<file path="src/rtl/arp_lookup_arbiter_if.sv">
// arp_lookup_arbiter_if: requester-side and engine-side lookup handshake bundle
interface arp_lookup_arbiter_if #(parameter int NUM_REQ = 4);
  logic [NUM_REQ-1:0]    req;
  logic [NUM_REQ*32-1:0] req_search_ip;
  logic [NUM_REQ-1:0]    done;
  logic [47:0]           result_mac;
  logic                  arp_lookup_req;
  logic [31:0]           arp_lookup_search_ip;
  logic                  arp_lookup_done;
  logic [47:0]           arp_lookup_result_mac;
  modport master (
    output req, req_search_ip, arp_lookup_done, arp_lookup_result_mac,
    input  done, result_mac, arp_lookup_req, arp_lookup_search_ip
  );
  modport slave (
    input  req, req_search_ip, arp_lookup_done, arp_lookup_result_mac,
    output done, result_mac, arp_lookup_req, arp_lookup_search_ip
  );
endinterface

</file>
<file path="src/rtl/arp_lookup_arbiter.sv">
// arp_lookup_arbiter: round-robin sharing of one ARP lookup engine with a stall timeout
module arp_lookup_arbiter #(
  parameter int NUM_REQ        = 4,
  parameter int TIMEOUT_CYCLES = 64
) (
  input  logic                clk,
  input  logic                reset,
  arp_lookup_arbiter_if.slave bus,
  output logic                busy,
  output logic [2:0]          grant_id,
  output logic                cntr_arp_lookups,
  output logic                cntr_arp_timeouts
);
  localparam logic [3:0]  NR    = 4'(NUM_REQ);
  localparam logic [15:0] TLAST = 16'(TIMEOUT_CYCLES - 1);
  typedef enum logic [1:0] {IDLE, ISSUE, RESPOND} state_t;
  state_t             state, state_n;
  logic [2:0]         rr_ptr, rr_n, grant_n, win;
  logic [15:0]        cnt, cnt_n;
  logic [NUM_REQ-1:0] mask, mask_n, elig, tmp, done_n, gnt_oh;
  logic [31:0]        ip_n;
  logic [47:0]        mac_n;
  logic [3:0]         sum;
  logic               found, lreq_n, lk_n, to_n;

  // rotate the eligible set so bit 0 is rr_ptr; the lowest set bit is the winner
  always_comb begin
    elig = bus.req & ~mask;
    tmp = (elig >> rr_ptr) | (elig << (NR - 4'(rr_ptr)));
    found = 1'b0;
    sum = '0;
    win = '0;
    for (int k = 0; k < NUM_REQ; k++) begin
      if (!found && tmp[0]) begin
        found = 1'b1;
        sum = 4'(rr_ptr) + 4'(k);
        win = 3'(sum >= NR ? sum - NR : sum);
      end
      tmp = tmp >> 1;
    end
  end

  // next state plus next value of every registered output
  always_comb begin
    state_n = state;
    rr_n = rr_ptr;
    grant_n = grant_id;
    cnt_n = cnt;
    mask_n = mask;
    ip_n = bus.arp_lookup_search_ip;
    mac_n = bus.result_mac;
    done_n = '0;
    lreq_n = bus.arp_lookup_req;
    lk_n = 1'b0;
    to_n = 1'b0;
    gnt_oh = {{(NUM_REQ-1){1'b0}}, 1'b1} << grant_id;
    case (state)
      IDLE: begin
        mask_n = '0;
        if (found) begin
          state_n = ISSUE;
          grant_n = win;
          rr_n = (4'(win) + 4'd1 == NR) ? 3'd0 : win + 3'd1;
          ip_n = 32'(bus.req_search_ip >> {win, 5'd0});
          cnt_n = '0;
          lreq_n = 1'b1;
        end
      end
      ISSUE: begin
        cnt_n = cnt + 16'd1;
        if (bus.arp_lookup_done || cnt == TLAST) begin
          state_n = RESPOND;
          lreq_n = 1'b0;
          done_n = gnt_oh;
          lk_n = 1'b1;
          to_n = !bus.arp_lookup_done;
          mac_n = bus.arp_lookup_done ? bus.arp_lookup_result_mac : '0;
        end
      end
      RESPOND: begin
        mask_n = gnt_oh;
        state_n = IDLE;
      end
      default: state_n = IDLE;
    endcase
  end

  // state and output registers; reset aborts any lookup without a done pulse
  always_ff @(posedge clk) begin
    if (reset) begin
      state <= IDLE;
      rr_ptr <= '0;
      grant_id <= '0;
      cnt <= '0;
      mask <= '0;
      busy <= 1'b0;
      cntr_arp_lookups <= 1'b0;
      cntr_arp_timeouts <= 1'b0;
      bus.done <= '0;
      bus.result_mac <= '0;
      bus.arp_lookup_req <= 1'b0;
      bus.arp_lookup_search_ip <= '0;
    end else begin
      state <= state_n;
      rr_ptr <= rr_n;
      grant_id <= grant_n;
      cnt <= cnt_n;
      mask <= mask_n;
      busy <= state_n != IDLE;
      cntr_arp_lookups <= lk_n;
      cntr_arp_timeouts <= to_n;
      bus.done <= done_n;
      bus.result_mac <= mac_n;
      bus.arp_lookup_req <= lreq_n;
      bus.arp_lookup_search_ip <= ip_n;
    end
  end
endmodule

</file>
<file path="src/flat_wrapper.sv">
// flat-port wrapper written by rule: the top's interface ports become plain ports
module arp_lookup_arbiter_flat 
#(
  parameter int NUM_REQ        = 4,
  parameter int TIMEOUT_CYCLES = 64
)
  (clk, reset, busy, grant_id, cntr_arp_lookups, cntr_arp_timeouts, bus_req, bus_req_search_ip, bus_arp_lookup_done, bus_arp_lookup_result_mac, bus_done, bus_result_mac, bus_arp_lookup_req, bus_arp_lookup_search_ip);
  arp_lookup_arbiter_if #(.NUM_REQ(NUM_REQ)) bus_i ();
  input  logic clk;
  input  logic reset;
  output logic busy;
  output logic [2:0] grant_id;
  output logic cntr_arp_lookups;
  output logic cntr_arp_timeouts;
  input wire logic [$bits(bus_i.req)-1:0] bus_req;
  input wire logic [$bits(bus_i.req_search_ip)-1:0] bus_req_search_ip;
  input wire logic [$bits(bus_i.arp_lookup_done)-1:0] bus_arp_lookup_done;
  input wire logic [$bits(bus_i.arp_lookup_result_mac)-1:0] bus_arp_lookup_result_mac;
  output wire logic [$bits(bus_i.done)-1:0] bus_done;
  output wire logic [$bits(bus_i.result_mac)-1:0] bus_result_mac;
  output wire logic [$bits(bus_i.arp_lookup_req)-1:0] bus_arp_lookup_req;
  output wire logic [$bits(bus_i.arp_lookup_search_ip)-1:0] bus_arp_lookup_search_ip;
  assign bus_i.req = bus_req;
  assign bus_i.req_search_ip = bus_req_search_ip;
  assign bus_i.arp_lookup_done = bus_arp_lookup_done;
  assign bus_i.arp_lookup_result_mac = bus_arp_lookup_result_mac;
  assign bus_done = bus_i.done;
  assign bus_result_mac = bus_i.result_mac;
  assign bus_arp_lookup_req = bus_i.arp_lookup_req;
  assign bus_arp_lookup_search_ip = bus_i.arp_lookup_search_ip;
  arp_lookup_arbiter #(.NUM_REQ(NUM_REQ), .TIMEOUT_CYCLES(TIMEOUT_CYCLES)) u_core (.clk(clk), .reset(reset), .bus(bus_i), .busy(busy), .grant_id(grant_id), .cntr_arp_lookups(cntr_arp_lookups), .cntr_arp_timeouts(cntr_arp_timeouts));
endmodule
</file>
<file path="config.mk">
export PLATFORM = asap7
export DESIGN_NAME = arp_lookup_arbiter_flat
export DESIGN_NICKNAME = d
export VERILOG_FILES = /design/src/rtl/arp_lookup_arbiter_if.sv /design/src/rtl/arp_lookup_arbiter.sv /design/src/flat_wrapper.sv
export SDC_FILE = /design/constraint.sdc
export NUM_CORES = 1
export LEC_CHECK = 0
export ABC_AREA = 1
export BUFFER_PORTS_ARGS = -buffer_cell BUFx2_ASAP7_75t_R
export CAP_MARGIN = 20
export CORE_MARGIN = 1.2
export CORE_UTILIZATION = 53
export CORNER = TC
export DETAILED_ROUTE_END_ITERATION = 16
export PLACE_DENSITY = 0.84
export SYNTH_ARGS = -nofsm -noshare
export SYNTH_HDL_FRONTEND = slang
export SYNTH_SLANG_ARGS = --single-unit
</file>
<file path="constraint.sdc">
# times in ps, capacitances in fF
create_clock -name clk -period 390 [get_ports clk]
set_input_delay 39 -clock clk [delete_from_list [all_inputs] [get_ports clk]]
set_output_delay 39 -clock clk [all_outputs]
set_load 1 [all_outputs]
</file>
# --- After elaboration in Yosys (flattened, before gate mapping) ---
# Index checks and enable logic that the tools add are counted.
op_classes:
  add_sub_neg: 11
  order_cmp: 4
  n_eq_ne: 6
  n_shift: 4
  n_mux: 24
  bitwise_logic: 5
  n_reduce_logical: 18
op_table:
  columns: ["cell", "n"]
  rows:
  - ["128-bit by 8-bit >> shifter with 32-bit output", 1]
  - ["48-bit 2-to-1 mux", 1]
  - ["16-bit one-hot mux with 2 select lines", 1]
  - ["3-bit 2-to-1 mux", 9]
  - ["16-bit by 1-bit adder with 16-bit output (second input constant)", 1]
  - ["16-bit by 6-bit equality test with 1-bit output (second input constant)", 1]
  - ["16-bit 2-to-1 mux", 1]
  - ["4-bit by 3-bit >= comparator with 1-bit output (second input constant)", 3]
  - ["3-bit subtractor (second input constant)", 4]
  - ["3-bit by 1-bit adder with 4-bit output (second input constant)", 2]
  - ["3-bit by 2-bit adder with 4-bit output (second input constant)", 2]
  - ["4-bit one-hot mux with 2 select lines", 1]
  - ["1-bit 2-to-1 mux", 7]
  - ["2-bit AND reduction", 3]
  - ["2-bit nonzero test", 3]
  - ["4-bit AND", 1]
  - ["4-bit by 3-bit equality test with 1-bit output (second input constant)", 1]
  - ["1-bit zero test", 4]
  - ["2-bit 2-to-1 mux", 2]
  - ["2-bit by 1-bit != test with 1-bit output (second input constant)", 2]
  - ["4-bit NOT", 1]
  - ["4-bit bitwise OR", 1]
  - ["2-bit one-hot mux with 2 select lines", 1]
  - ["1-bit by 3-bit left shift with 4-bit output (first input constant)", 1]
  - ["15 further kinds", 18]
word_totals:
  reg_bits: 116
  input_bits: 183
  output_inout_bits: 91
  wordCells: 84

# --- Longest topological paths before layout ---
# Gate-level depths: netlist (run 1).
depth:
  word_depth: 17
  mapped_depth: 13
  ltp_nobuf: 12

# --- Least setup slack after synthesis (run 1) ---
# No wires, ideal clock.
synth_timing:
  path_type: "reg2reg"
  from: "register u_core.cnt[0]"
  to: "register u_core.cnt[12]"
  setup_ps: 20.3
  arrival_ps: 310.3
  required_time_ps: 369.7
  slack_ps: 59.4
  stages_incl_launch_ff: 12
  path_buffers: 0
  synth_period_minus_slack_ps: 330.6
  cell_sequence: "DFFHQNx1 -> NOR2x1 -> NAND3x1 -> NOR2x1 -> NAND2x1 -> NOR2x2 -> NAND2x1 -> NOR2x1 -> NAND2x1 -> NOR2x1 -> INVx1 -> AND3x1"
synth_via:
  elab_chain_cells: 2
synth_lines:
  columns: ["element", "line", "text"]
  rows:
  - ["from (decl)", "arp_lookup_arbiter.sv:19", "logic [15:0] cnt, cnt_n;"]
  - ["from (signal assigned)", "arp_lookup_arbiter.sv:107", "cnt <= cnt_n;"]
  - ["16-bit by 1-bit adder with 16-bit output", "arp_lookup_arbiter.sv:70", "cnt_n = cnt + 16'd1;"]
  - ["16-bit one-hot mux with 2 select lines", "arp_lookup_arbiter.sv:57", "case (state)"]
# No other way between the ends.
# A chain may end at the register's enable or synchronous reset.

# --- Worst setup path in the final report (run 1) ---
layout_timing:
  from: "register u_core.rr_ptr[1]"
  to: "register, netlist name u_core.bus.arp_lookup_search_ip[15]"
layout_via:
  elab_chain_cells: 14
  elab_cells_between_ends: 35
  cone_classes: "add/sub (8); order compare (4); shift (3); mux (12); bitwise (1); reduce/logical (7)"
layout_lines:
  columns: ["element", "line", "text"]
  rows:
  - ["from (decl)", "arp_lookup_arbiter.sv:18", "logic [2:0] rr_ptr, rr_n, grant_n, win;"]
  - ["from (signal assigned)", "arp_lookup_arbiter.sv:105", "rr_ptr <= rr_n;"]
  - ["3-bit by 3-bit subtractor with 4-bit output", "arp_lookup_arbiter.sv:29", "tmp = (elig >> rr_ptr) | (elig << (NR - 4'(rr_ptr)));"]
  - ["4-bit by 4-bit left shift with 4-bit output", "arp_lookup_arbiter.sv:29", null]
  - ["4-bit bitwise OR", "arp_lookup_arbiter.sv:29", null]
  - ["1-bit 2-to-1 mux", "arp_lookup_arbiter.sv:34", "if (!found && tmp[0]) begin"]
  - ["1-bit zero test", "arp_lookup_arbiter.sv:34", null]
  - ["1-bit logical AND", "arp_lookup_arbiter.sv:34", null]
  - ["1-bit 2-to-1 mux", "arp_lookup_arbiter.sv:34", null]
  - ["1-bit zero test", "arp_lookup_arbiter.sv:34", null]
  - ["1-bit logical AND", "arp_lookup_arbiter.sv:34", null]
  - ["1-bit 2-to-1 mux", "arp_lookup_arbiter.sv:34", null]
  - ["1-bit zero test", "arp_lookup_arbiter.sv:34", null]
  - ["1-bit logical AND", "arp_lookup_arbiter.sv:34", null]
  - ["3-bit 2-to-1 mux or 1-bit 2-to-1 mux (tied branches)", "arp_lookup_arbiter.sv:34", null]
  - ["128-bit by 8-bit >> shifter with 32-bit output or 2-bit AND reduction (tied branches)", null, null]
# Parallel ways exist; a longest one is shown, timed or not.

==> reports/results.ini, run 1 <==
[timing]
clock.fmax_ghz=2.65
setup_viol_count_final=0
finalCriticalPeriod_ps=378
hold_slack_ps=4.23
skew_ps=6.41
hold_viol=0
finalCritPeriodShare=0.968
drv_slew=0
worstMarginPinSlew_ps=161
relSlewSlack=0.497

[pwr]
peakVddDrop_mv=8.15
total_power_uw=2280
p_per_area_mw_per_mm2=16100
power.leakage_uw=0.125

[detailed_routing]
num_vias=9380
routed_wl_um=2740
via_per_inst=6.73
drt_iter0_drc=177
drcViolationCount=0
wl_m3_um=1340
ant_nets=0
drt_first_pass_iters=6
route.layer.m2.wl_um=893
route.m4.wl_um=306
post_drt_wl_per_cell_um=1.96

[global_routing]
grt_max_degree=59
grtUsageTotal=0.119
grt_pass1_vias=8871
grt.overflow.total=0
grt_pass1_wl_um=4330

[clocking]
cts_made_buffers=17
clk_latency_ps=84
clockBufferDepth=2
cts_tree=built
cts.reportedPaths.clkPinSlew_ps=15
cts-root-buf=BUFx4
clock-sinks=114
cts-htree-levels=4

[die]
die_y_um=16.6
io_pins=274
dieArea_um2=276
initial_core_util=0.538
die_x_um=16.6
core.rowCount=52
fp.coreArea_um2=199

[synthesis]
synthArstFlopShare=0
yosysWarnings=1
synth_area_um2=107
yosysTopAreaCell=DFFHQNx1
avgSynthCellArea_um2=0.119
synth_area_leaders=DFFHQNx1, AOI21x1, OAI21x1
yosysTopAreaCellShare=0.311
ys_seq_area_frac=0.311
synthTopCellsByCount=DFFHQNx1, INVx1, AND3x1
synth-main-ff-cell=DFFHQNx1
syn_nets=1082
netlist_instances=899
synth-seq-cells=114
ys_types=32

[worst_hold_path]
hp-class=primary input to register
worstHoldPathCells=5

[critical_path]
start_kind=register
cp_data_required_time_ps=459
cp.arrival_ps=447
cp_slowest_stage_delay_ps=80
crit_slowest_cell=DFFHQNx2
crit_type=register to register
path_max_fanout=40
end_kind=register
r2r_cells=11
cp_cell_sequence=INVx2 > OAI21x1 > OAI22x1 > NAND2x2 > OAI21x1 > BUFx6f > NAND3x1 > NAND2x1 > AOI21x1 > AOI21x1 > BUFx2

[flow_run]
cap_violations=0

[layout]
final_net_count=1460
area_delta_synth_final_pct=32.6
diodes=0
n_fill_cell=886
final_core_util=0.713
drive_gt1_frac=0.457

[place]
dp.final_hpwl_um=1900
io_buffers=272
place_congestion=0.558

[outcome]
status=finished, final reports clean

## cell families (layout without fill, tap and decap cells)
family | Yosys count | in the layout | synth area share
AND/OR/NAND/NOR | 334 | 334 | 0.306
AO/OA/AOI/OAI | 262 | 262 | 0.268
buffers and inverters | 187 | 578 | 0.113
flip-flops | 114 | 114 | 0.311
other | 1 | 1 | 0.000409
XOR/XNOR | 1 | 1 | 0.00150
## placed cells by master (no fill, tap or decap), types with 4 or more instances in the layout
master / n
AND2x2: 52
AND3x1: 87
AND4x1: 7
AO21x1: 41
AO32x1: 4
AOI21x1: 81
BUFx10: 19
BUFx2: 401
BUFx3: 13
BUFx6f: 9
DFFHQNx1: 113
INVx1: 113
INVx6: 7
NAND2x1: 53
NAND3x1: 37
NOR2x1: 74
NOR2x2: 4
OA21x2: 59
OAI21x1: 74
OR3x1: 11
## registers in the layout, summed over array words and instances (netlist names)
signal / count
u_core.cntr_arp_timeouts: 1
u_core.grant_id: 2
u_core.bus.done: 4
u_core.cntr_arp_lookups: 1
u_core.bus.result_mac: 48
u_core.state: 2
u_core.bus.arp_lookup_search_ip: 32
u_core.busy: 1
u_core.cnt: 16
u_core.mask: 4
u_core.bus.arp_lookup_req: 1
u_core.rr_ptr: 2
## per-stage QoR
stage | setup TNS [ps] | setup slack (ps) | area (µm²) | instances
floorplan | 0 | 59.4 | 107 | 899
detailed placement | 0 | 22.5 | 126 | 1228
finish | 0 | 12.5 | 142 | 1394
CTS | 0 | 5.73 | 141 | 1389
global placement | 0 | 29.8 | 126 | 1228
global route | -1.46 | -1.19 | 142 | 1394
## what timing repair did
| item | CTS | global route |
|---|---|---|
| resized for setup | 0 | 15 |
| setup buffers | 0 | 5 |
| hold buffers | 129 | 0 |
| hold endpoints to repair | 80 | 0 |
| setup endpoints to repair | 0 | 32 |
## power breakdown
| part | leakage [µW] | internal (µW) | switching [µW] | total (µW) |
|---|---|---|---|---|
| clock | 0.00793 | 241 | 179 | 420 |
| combinational | 0.0915 | 551 | 807 | 1360 |
| sequential | 0.0255 | 460 | 40.6 | 501 |
## area by class of cell
class	instances	area, µm²	area share
Multi-Input combinational cell	597	61.6	0.434
Sequential cell	114	33.3	0.235
Timing Repair Buffer	428	32.6	0.230
Clock buffer	20	4.13	0.0291
Tap cell	104	3.03	0.0214
Clock inverter	12	1.76	0.0124
Inverter	118	5.34	0.0377
Tie cell	1	0.0437	0.000309
## worst paths after layout
| kind | startpoint | endpoint | slack, ps |
|---|---|---|---|
| setup / recovery | u_core.rr_ptr[1]$_SDFFE_PP0P_ | u_core.bus.arp_lookup_search_ip[15]$_SDFFE_PP0P_ | 12 |
| hold / removal | bus_req_search_ip[97] | u_core.bus.arp_lookup_search_ip[1]$_SDFFE_PP0P_ | 4 |
| setup reg to reg | u_core.rr_ptr[1]$_SDFFE_PP0P_ | u_core.bus.arp_lookup_search_ip[15]$_SDFFE_PP0P_ | 12 |
| hold reg to reg | u_core.grant_id[0]$_SDFFE_PP0P_ | u_core.bus.done[2]$_SDFF_PP0_ | 67 |
## routing by layer
metal,up-vias,track usage,part of all wire
M5,0,0.0559,0.072
M4,195,0.0495,0.11
M7,-,0,0
M1,3702,-,-
M3,689,0.237,0.49
M6,0,0,0
M2,4794,0.240,0.33
## worst max-delay path, delay by kind of cell (launching register included)
family | cells | cell delay [ps]
simple gates | 3 | 58
buf+inv | 3 | 97
compound gates | 5 | 113
flops | 1 | 80
(Power assumes the default switching activity.)
==> run 2, diff against run 1 <==
CORE_UTILIZATION = 54   (was 53)
CTS_BUF_LIST = BUFx8_ASAP7_75t_R   (was not set)
PLACE_DENSITY = 0.85   (was 0.84)
==> run 2 against run 1 <==
  * Worst setup slack got worse by 12 ps
  * First-iteration DRC count up 15%
  * Utilization down 3.0 points
  * Hold slack better by 7.7 ps
  * Final cell count is 9.5% lower
  * Total power fell by 7.8%
  * Die area decreased by 1.6%
  * Wire length fell by 6.4%
  * Clock skew is 2.5 ps lower
  * Critical path depth up 1
  * Critical endpoint is now u_core.bus.arp_lookup_search_ip[26]$_SDFFE_PP0P_
  * Largest cell class unchanged
  * Highest routed layer unchanged
==> reports/results.ini, run 2 (synthesized netlist as in run 1, its figures left out) <==
[layout]
layout_commonest_cell=BUFx2
area_delta_synth_final_pct=23.2
final_core_util=0.683
regMostFlops=u_core.bus.result_mac
layout_common_cells=BUFx2, DFFHQNx1, INVx1
multi_input_area_um2=62.0
postLayoutCellArea_um2=132
diodes=0
ff_latch_area_um2=33.2
final_net_count=1330
largest_register_ffs=48
drive_gt1_frac=0.398
reg_top3=u_core.bus.result_mac x48, u_core.bus.arp_lookup_search_ip x32, u_core.cnt x16
n_fill_cell=961

[die]
io_pins=274
initial_core_util=0.555
dieArea_um2=271
die_y_um=16.5
die_x_um=16.5
fp.coreArea_um2=193
core.rowCount=51

[clocking]
cts.reportedPaths.clkPinSlew_ps=18
cts-root-buf=BUFx8
clockBufferDepth=2
cts_tree=built
clock-sinks=114
cts_made_buffers=17
cts-htree-levels=4
clk_latency_ps=63
hold_buffers=0

[detailed_routing]
ant_nets=0
num_vias=8668
post_drt_wl_per_cell_um=2.03
via_per_inst=6.87
drt_first_pass_iters=3
drt_iter0_drc=203
drcViolationCount=0
routed_wl_um=2560

[place]
place_area_um2=126
io_buffers=272
place_congestion=0.588
dp.final_hpwl_um=1920

[timing]
setup_viol_count_final=0
skew_ps=3.95
hold_viol=0
finalCritPeriodShare=0.999
relSlewSlack=0.525
drv_slew=0
hold_slack_ps=12.0
timing.setup.tns_ps=0
clock.fmax_ghz=2.57
finalCriticalPeriod_ps=389
worstMarginPinSlew_ps=152

[worst_hold_path]
min_to=u_core.bus.result_mac[38]$_SDFFE_PP0P_
hp-class=primary input to register
min_from=bus_arp_lookup_result_mac[38]
worstHoldPathCells=3

[critical_path]
crit_type=register to register
worstReg2RegEnd=u_core.bus.arp_lookup_search_ip[26]$_SDFFE_PP0P_
rrSetupSlack_ps=0.6
end_kind=register
r2r_cells=12
worstReg2RegStart=u_core.rr_ptr[0]$_SDFFE_PP0P_
start_kind=register
cp.arrival_ps=445
cp_data_required_time_ps=446
path_max_fanout=54

[outcome]
status=finished, final reports clean

[global_routing]
grt.overflow.total=0
grt_max_degree=59
grt_pass1_vias=8137
grtUsageTotal=0.113
grt_pass1_wl_um=3940

[pwr]
peakVddDrop_mv=11.6
power.leakage_uw=0.113
p_per_area_mw_per_mm2=16000

[flow_run]
cap_violations=0

-- run 2: worst max path at each step --
stage                                        startpoint  cells after the start                                               end  slack, ps
after global placement    u_core.rr_ptr[0]$_SDFFE_PP0P_                     12  u_core.bus.arp_lookup_search_ip[26]$_SDFFE_PP0P_         26
after detailed placement  u_core.rr_ptr[0]$_SDFFE_PP0P_                     13   u_core.bus.arp_lookup_search_ip[3]$_SDFFE_PP0P_         17
after CTS                 u_core.rr_ptr[0]$_SDFFE_PP0P_                     13   u_core.bus.arp_lookup_search_ip[3]$_SDFFE_PP0P_         19
after floorplan              u_core.cnt[0]$_SDFFE_PP0P_                     11                       u_core.cnt[12]$_SDFFE_PP0P_         59
final                     u_core.rr_ptr[0]$_SDFFE_PP0P_                     12  u_core.bus.arp_lookup_search_ip[26]$_SDFFE_PP0P_        0.6
after global routing      u_core.rr_ptr[0]$_SDFFE_PP0P_                     12  u_core.bus.arp_lookup_search_ip[26]$_SDFFE_PP0P_        -15
-- run 2: repair_timing --
action / CTS / global route
setup buffers: 0 / 0
gates resized for setup: 0 / 6
hold endpoints to repair: 0 / 0
setup endpoints to repair: 0 / 19
-- run 2: per-stage QoR --
step / total power (µW) / instances / setup WS, ps
finish: 2100 / 1262 / 0.564
CTS: 2090 / 1262 / 18.7
detailed placement: 1760 / 1230 / 16.7
global route: 2180 / 1262 / -15.3
floorplan: 1630 / 899 / 59.4
global placement: 1750 / 1230 / 25.5
-- run 2: area by class of cell --
cell class | instances | area share
tap | 102 | 0.0226
sequential | 114 | 0.253
inverter | 118 | 0.0404
multi-input combinational | 597 | 0.471
clock inverter | 15 | 0.0165
timing repair buffer | 298 | 0.174
clock buffer | 17 | 0.0226
tie | 1 | 0.000332
-- run 2: worst max-delay path, stage by stage (launching register included) --
cell      delay (ps)
DFFHQNx1          59
BUFx6f            30
INVx5             16
NAND3x1           12
AOI21x1           22
NOR2x2            26
NAND2x2           22
OAI21x1           28
BUFx10            44
NAND3x2           43
NAND2x1           15
AOI21x1           17
AOI21x1           12
-- run 2: routing by layer --
metal / wire [µm] / vias to the layer above / global-route usage
M4: 313 / 199 / 0.0422
M5: 244 / 0 / 0.0628
M3: 1160 / 602 / 0.215
M1: - / 3439 / -
M2: 846 / 4428 / 0.237
M6: 0 / 0 / 0
M7: 0 / - / 0
-- run 2: report_power, final --
group | switching [µW] | leakage [µW] | internal [µW]
clock network | 172 | 0.00598 | 171
registers | 38.4 | 0.0254 | 459
logic | 780 | 0.0821 | 481
total | 990 | 0.113 | 1110
==> run 3, diff against run 2 <==
ABC_AREA = 0   (was 1)
BUFFER_PORTS_ARGS = -buffer_cell BUFx3_ASAP7_75t_R   (was -buffer_cell BUFx2_ASAP7_75t_R)
CORE_UTILIZATION = 52   (was 54)
==> run 3 against run 2 <==
  * Utilization grew 2.8 points
  * Critical path depth down 6
  * Hold slack got worse by 3.0 ps
  * Total power decreased by 54%
  * Register-to-register slack improved by 38 ps
  * Via count fell by 16%
  * Combinational power decreased by 79%
  * Count of clock-buffer cells in the layout up 1
  * Wire length decreased by 16%
  * Sequential power shrank 19%
  * Worst setup slack improved by 38 ps
  * Final area down 11%
  * Critical endpoint is now u_core.cnt[15]$_SDFFE_PP0P_
  * Highest routed layer unchanged
==> reports/results.ini, run 3 <==
[synthesis]
yosysWarnings=1
syn_nets=958
synth_most_common_cell=INVx1
avgSynthCellArea_um2=0.113
synthArstFlopShare=0
ys_types=29
synth_comb_area_leader=compound AO/OA/AOI/OAI gates
synth_area_leaders=DFFHQNx1, INVx1, OA21x2
synth-seq-cells=114
netlist_instances=775
synth_xor_area_frac=0
synth-simple-area-share=0.177
synth_area_um2=87.7
synth-main-ff-cell=DFFHQNx1
ys_seq_area_frac=0.379
yosysTopAreaCell=DFFHQNx1
synthTopCellsByCount=INVx1, DFFHQNx1, OA21x2
synth_compound_area_frac=0.290
yosysTopAreaCellShare=0.379
synthAdderAreaFrac=0

[layout]
layout_common_cells=BUFx3, INVx1, DFFHQNx1
final_net_count=1219
final_core_util=0.711
drive_gt1_frac=0.446
reg_top3=u_core.bus.result_mac x48, u_core.bus.arp_lookup_search_ip x32, u_core.cnt x16
layout_commonest_cell=BUFx3
area_delta_synth_final_pct=32.8
final-instance-count-excl-fill=1142
largest_register_ffs=48
diodes=0
regMostFlops=u_core.bus.result_mac

[timing]
skew_ps=3.82
timing.setup.tns_ps=0
worstMarginPinSlew_ps=207
setup_viol_count_final=0
relSlewSlack=0.352
finalCritPeriodShare=0.901
hold_viol=0
rsz0062_at_grt=no
clock.fmax_ghz=2.84
drv_slew=0
finalCriticalPeriod_ps=352

[clocking]
cts_setup_buffers=0
cts-htree-levels=4
cts_tree=built
clk_latency_ps=61
cts.reportedPaths.clkPinSlew_ps=15
hold_buffers=1
clock-sinks=114
cts_made_buffers=17
cts-root-buf=BUFx8
cts_resized=0
clockBufferDepth=2

[pwr]
power.leakage_uw=0.110
peakVddDrop_mv=2.89
p_per_area_mw_per_mm2=8340

[global_routing]
grt.overflow.total=0
grt_pass1_vias=6880
grt_pass1_wl_um=3290
grt_max_degree=49
grtUsageTotal=0.109

[detailed_routing]
post_drt_wl_per_cell_um=1.88
num_vias=7286
ant_nets=0
drcViolationCount=0
drt_iter0_drc=152
routed_wl_um=2150
drt_first_pass_iters=4
via_per_inst=6.38

[critical_path]
crit_type=register to register
path_max_fanout=8
end_kind=register
crit_start=u_core.cnt[0]$_SDFFE_PP0P_
rrSetupSlack_ps=38
cp_data_required_time_ps=436
cp.arrival_ps=398
worstReg2RegStart=u_core.cnt[0]$_SDFFE_PP0P_
start_kind=register

[place]
place_congestion=0.572
dp.cells=1110
dp.final_hpwl_um=1680
io_buffers=272

[worst_hold_path]
min_from=reset
hp-class=primary input to register

[die]
initial_core_util=0.536
die_x_um=15.4
fp.coreArea_um2=164
io_pins=274
dieArea_um2=237
die_y_um=15.4
core.rowCount=47

[outcome]
status=finished, final reports clean

[flow_run]
cap_violations=0

-- run 3: final timing paths --
path,to,cells past startpoint
min reg2reg,u_core.bus.arp_lookup_search_ip[5]$_SDFFE_PP0P_,1
min,u_core.cnt[13]$_SDFFE_PP0P_,2
max reg2reg,u_core.cnt[15]$_SDFFE_PP0P_,6
max,u_core.cnt[15]$_SDFFE_PP0P_,6
-- run 3: critical path: stages (launching register included) --
cell and delay [ps]:
DFFHQNx1 68, OR3x2 55, OR5x1 65, OR4x2 58
OR4x1 49, OR2x2 28, AOI21x1 11
-- run 3: cell families (layout without fill, tap and decap cells) --
family,after synthesis,in the layout
other,1,1
buffers and inverters,279,552
and+or+nand+nor,173,173
AOI/OAI and AO/OA,208,208
DFF,114,114
-- run 3: stage by stage --
step | cell area (µm²) | hold WS [ps] | worst slack, ps | total power, µW
floorplan | 87.7 | 45.2 | 50.7 | 585
CTS | 117 | 8.71 | 39.7 | 976
detailed placement | 112 | 52.1 | 41.3 | 679
global placement | 112 | 51.5 | 44.3 | 677
finish | 117 | 8.94 | 38.4 | 972
global route | 117 | 9.31 | 31.5 | 1000
-- run 3: routing by layer --
layer / global-route usage / up-vias / part of all wire / routed length (µm)
M2: 0.231 / 3607 / 0.33 / 720
M5: 0.0532 / 0 / 0.087 / 188
M6: 0 / 0 / 0 / 0
M3: 0.203 / 509 / 0.44 / 956
M1: - / 2987 / - / -
M7: 0 / - / 0 / 0
M4: 0.0463 / 183 / 0.13 / 286
-- run 3: final cells by class --
cell class	count	area, µm²
multi-input combinational	381	41.0
fill	903	47.3
sequential	114	33.2
timing repair buffer	285	25.2
inverter	236	10.3
tie	1	0.0437
clock inverter	13	0.860
tap	94	2.74
clock buffer	18	3.15
-- run 3: where the power goes --
| part | internal (µW) | leakage [µW] | total [µW] | switching, µW |
|---|---|---|---|---|
| clock network | 166 | 0.00514 | 303 | 138 |
| logic | 146 | 0.0800 | 264 | 118 |
| registers | 386 | 0.0254 | 405 | 18.6 |
| total | 698 | 0.110 | 972 | 274 |
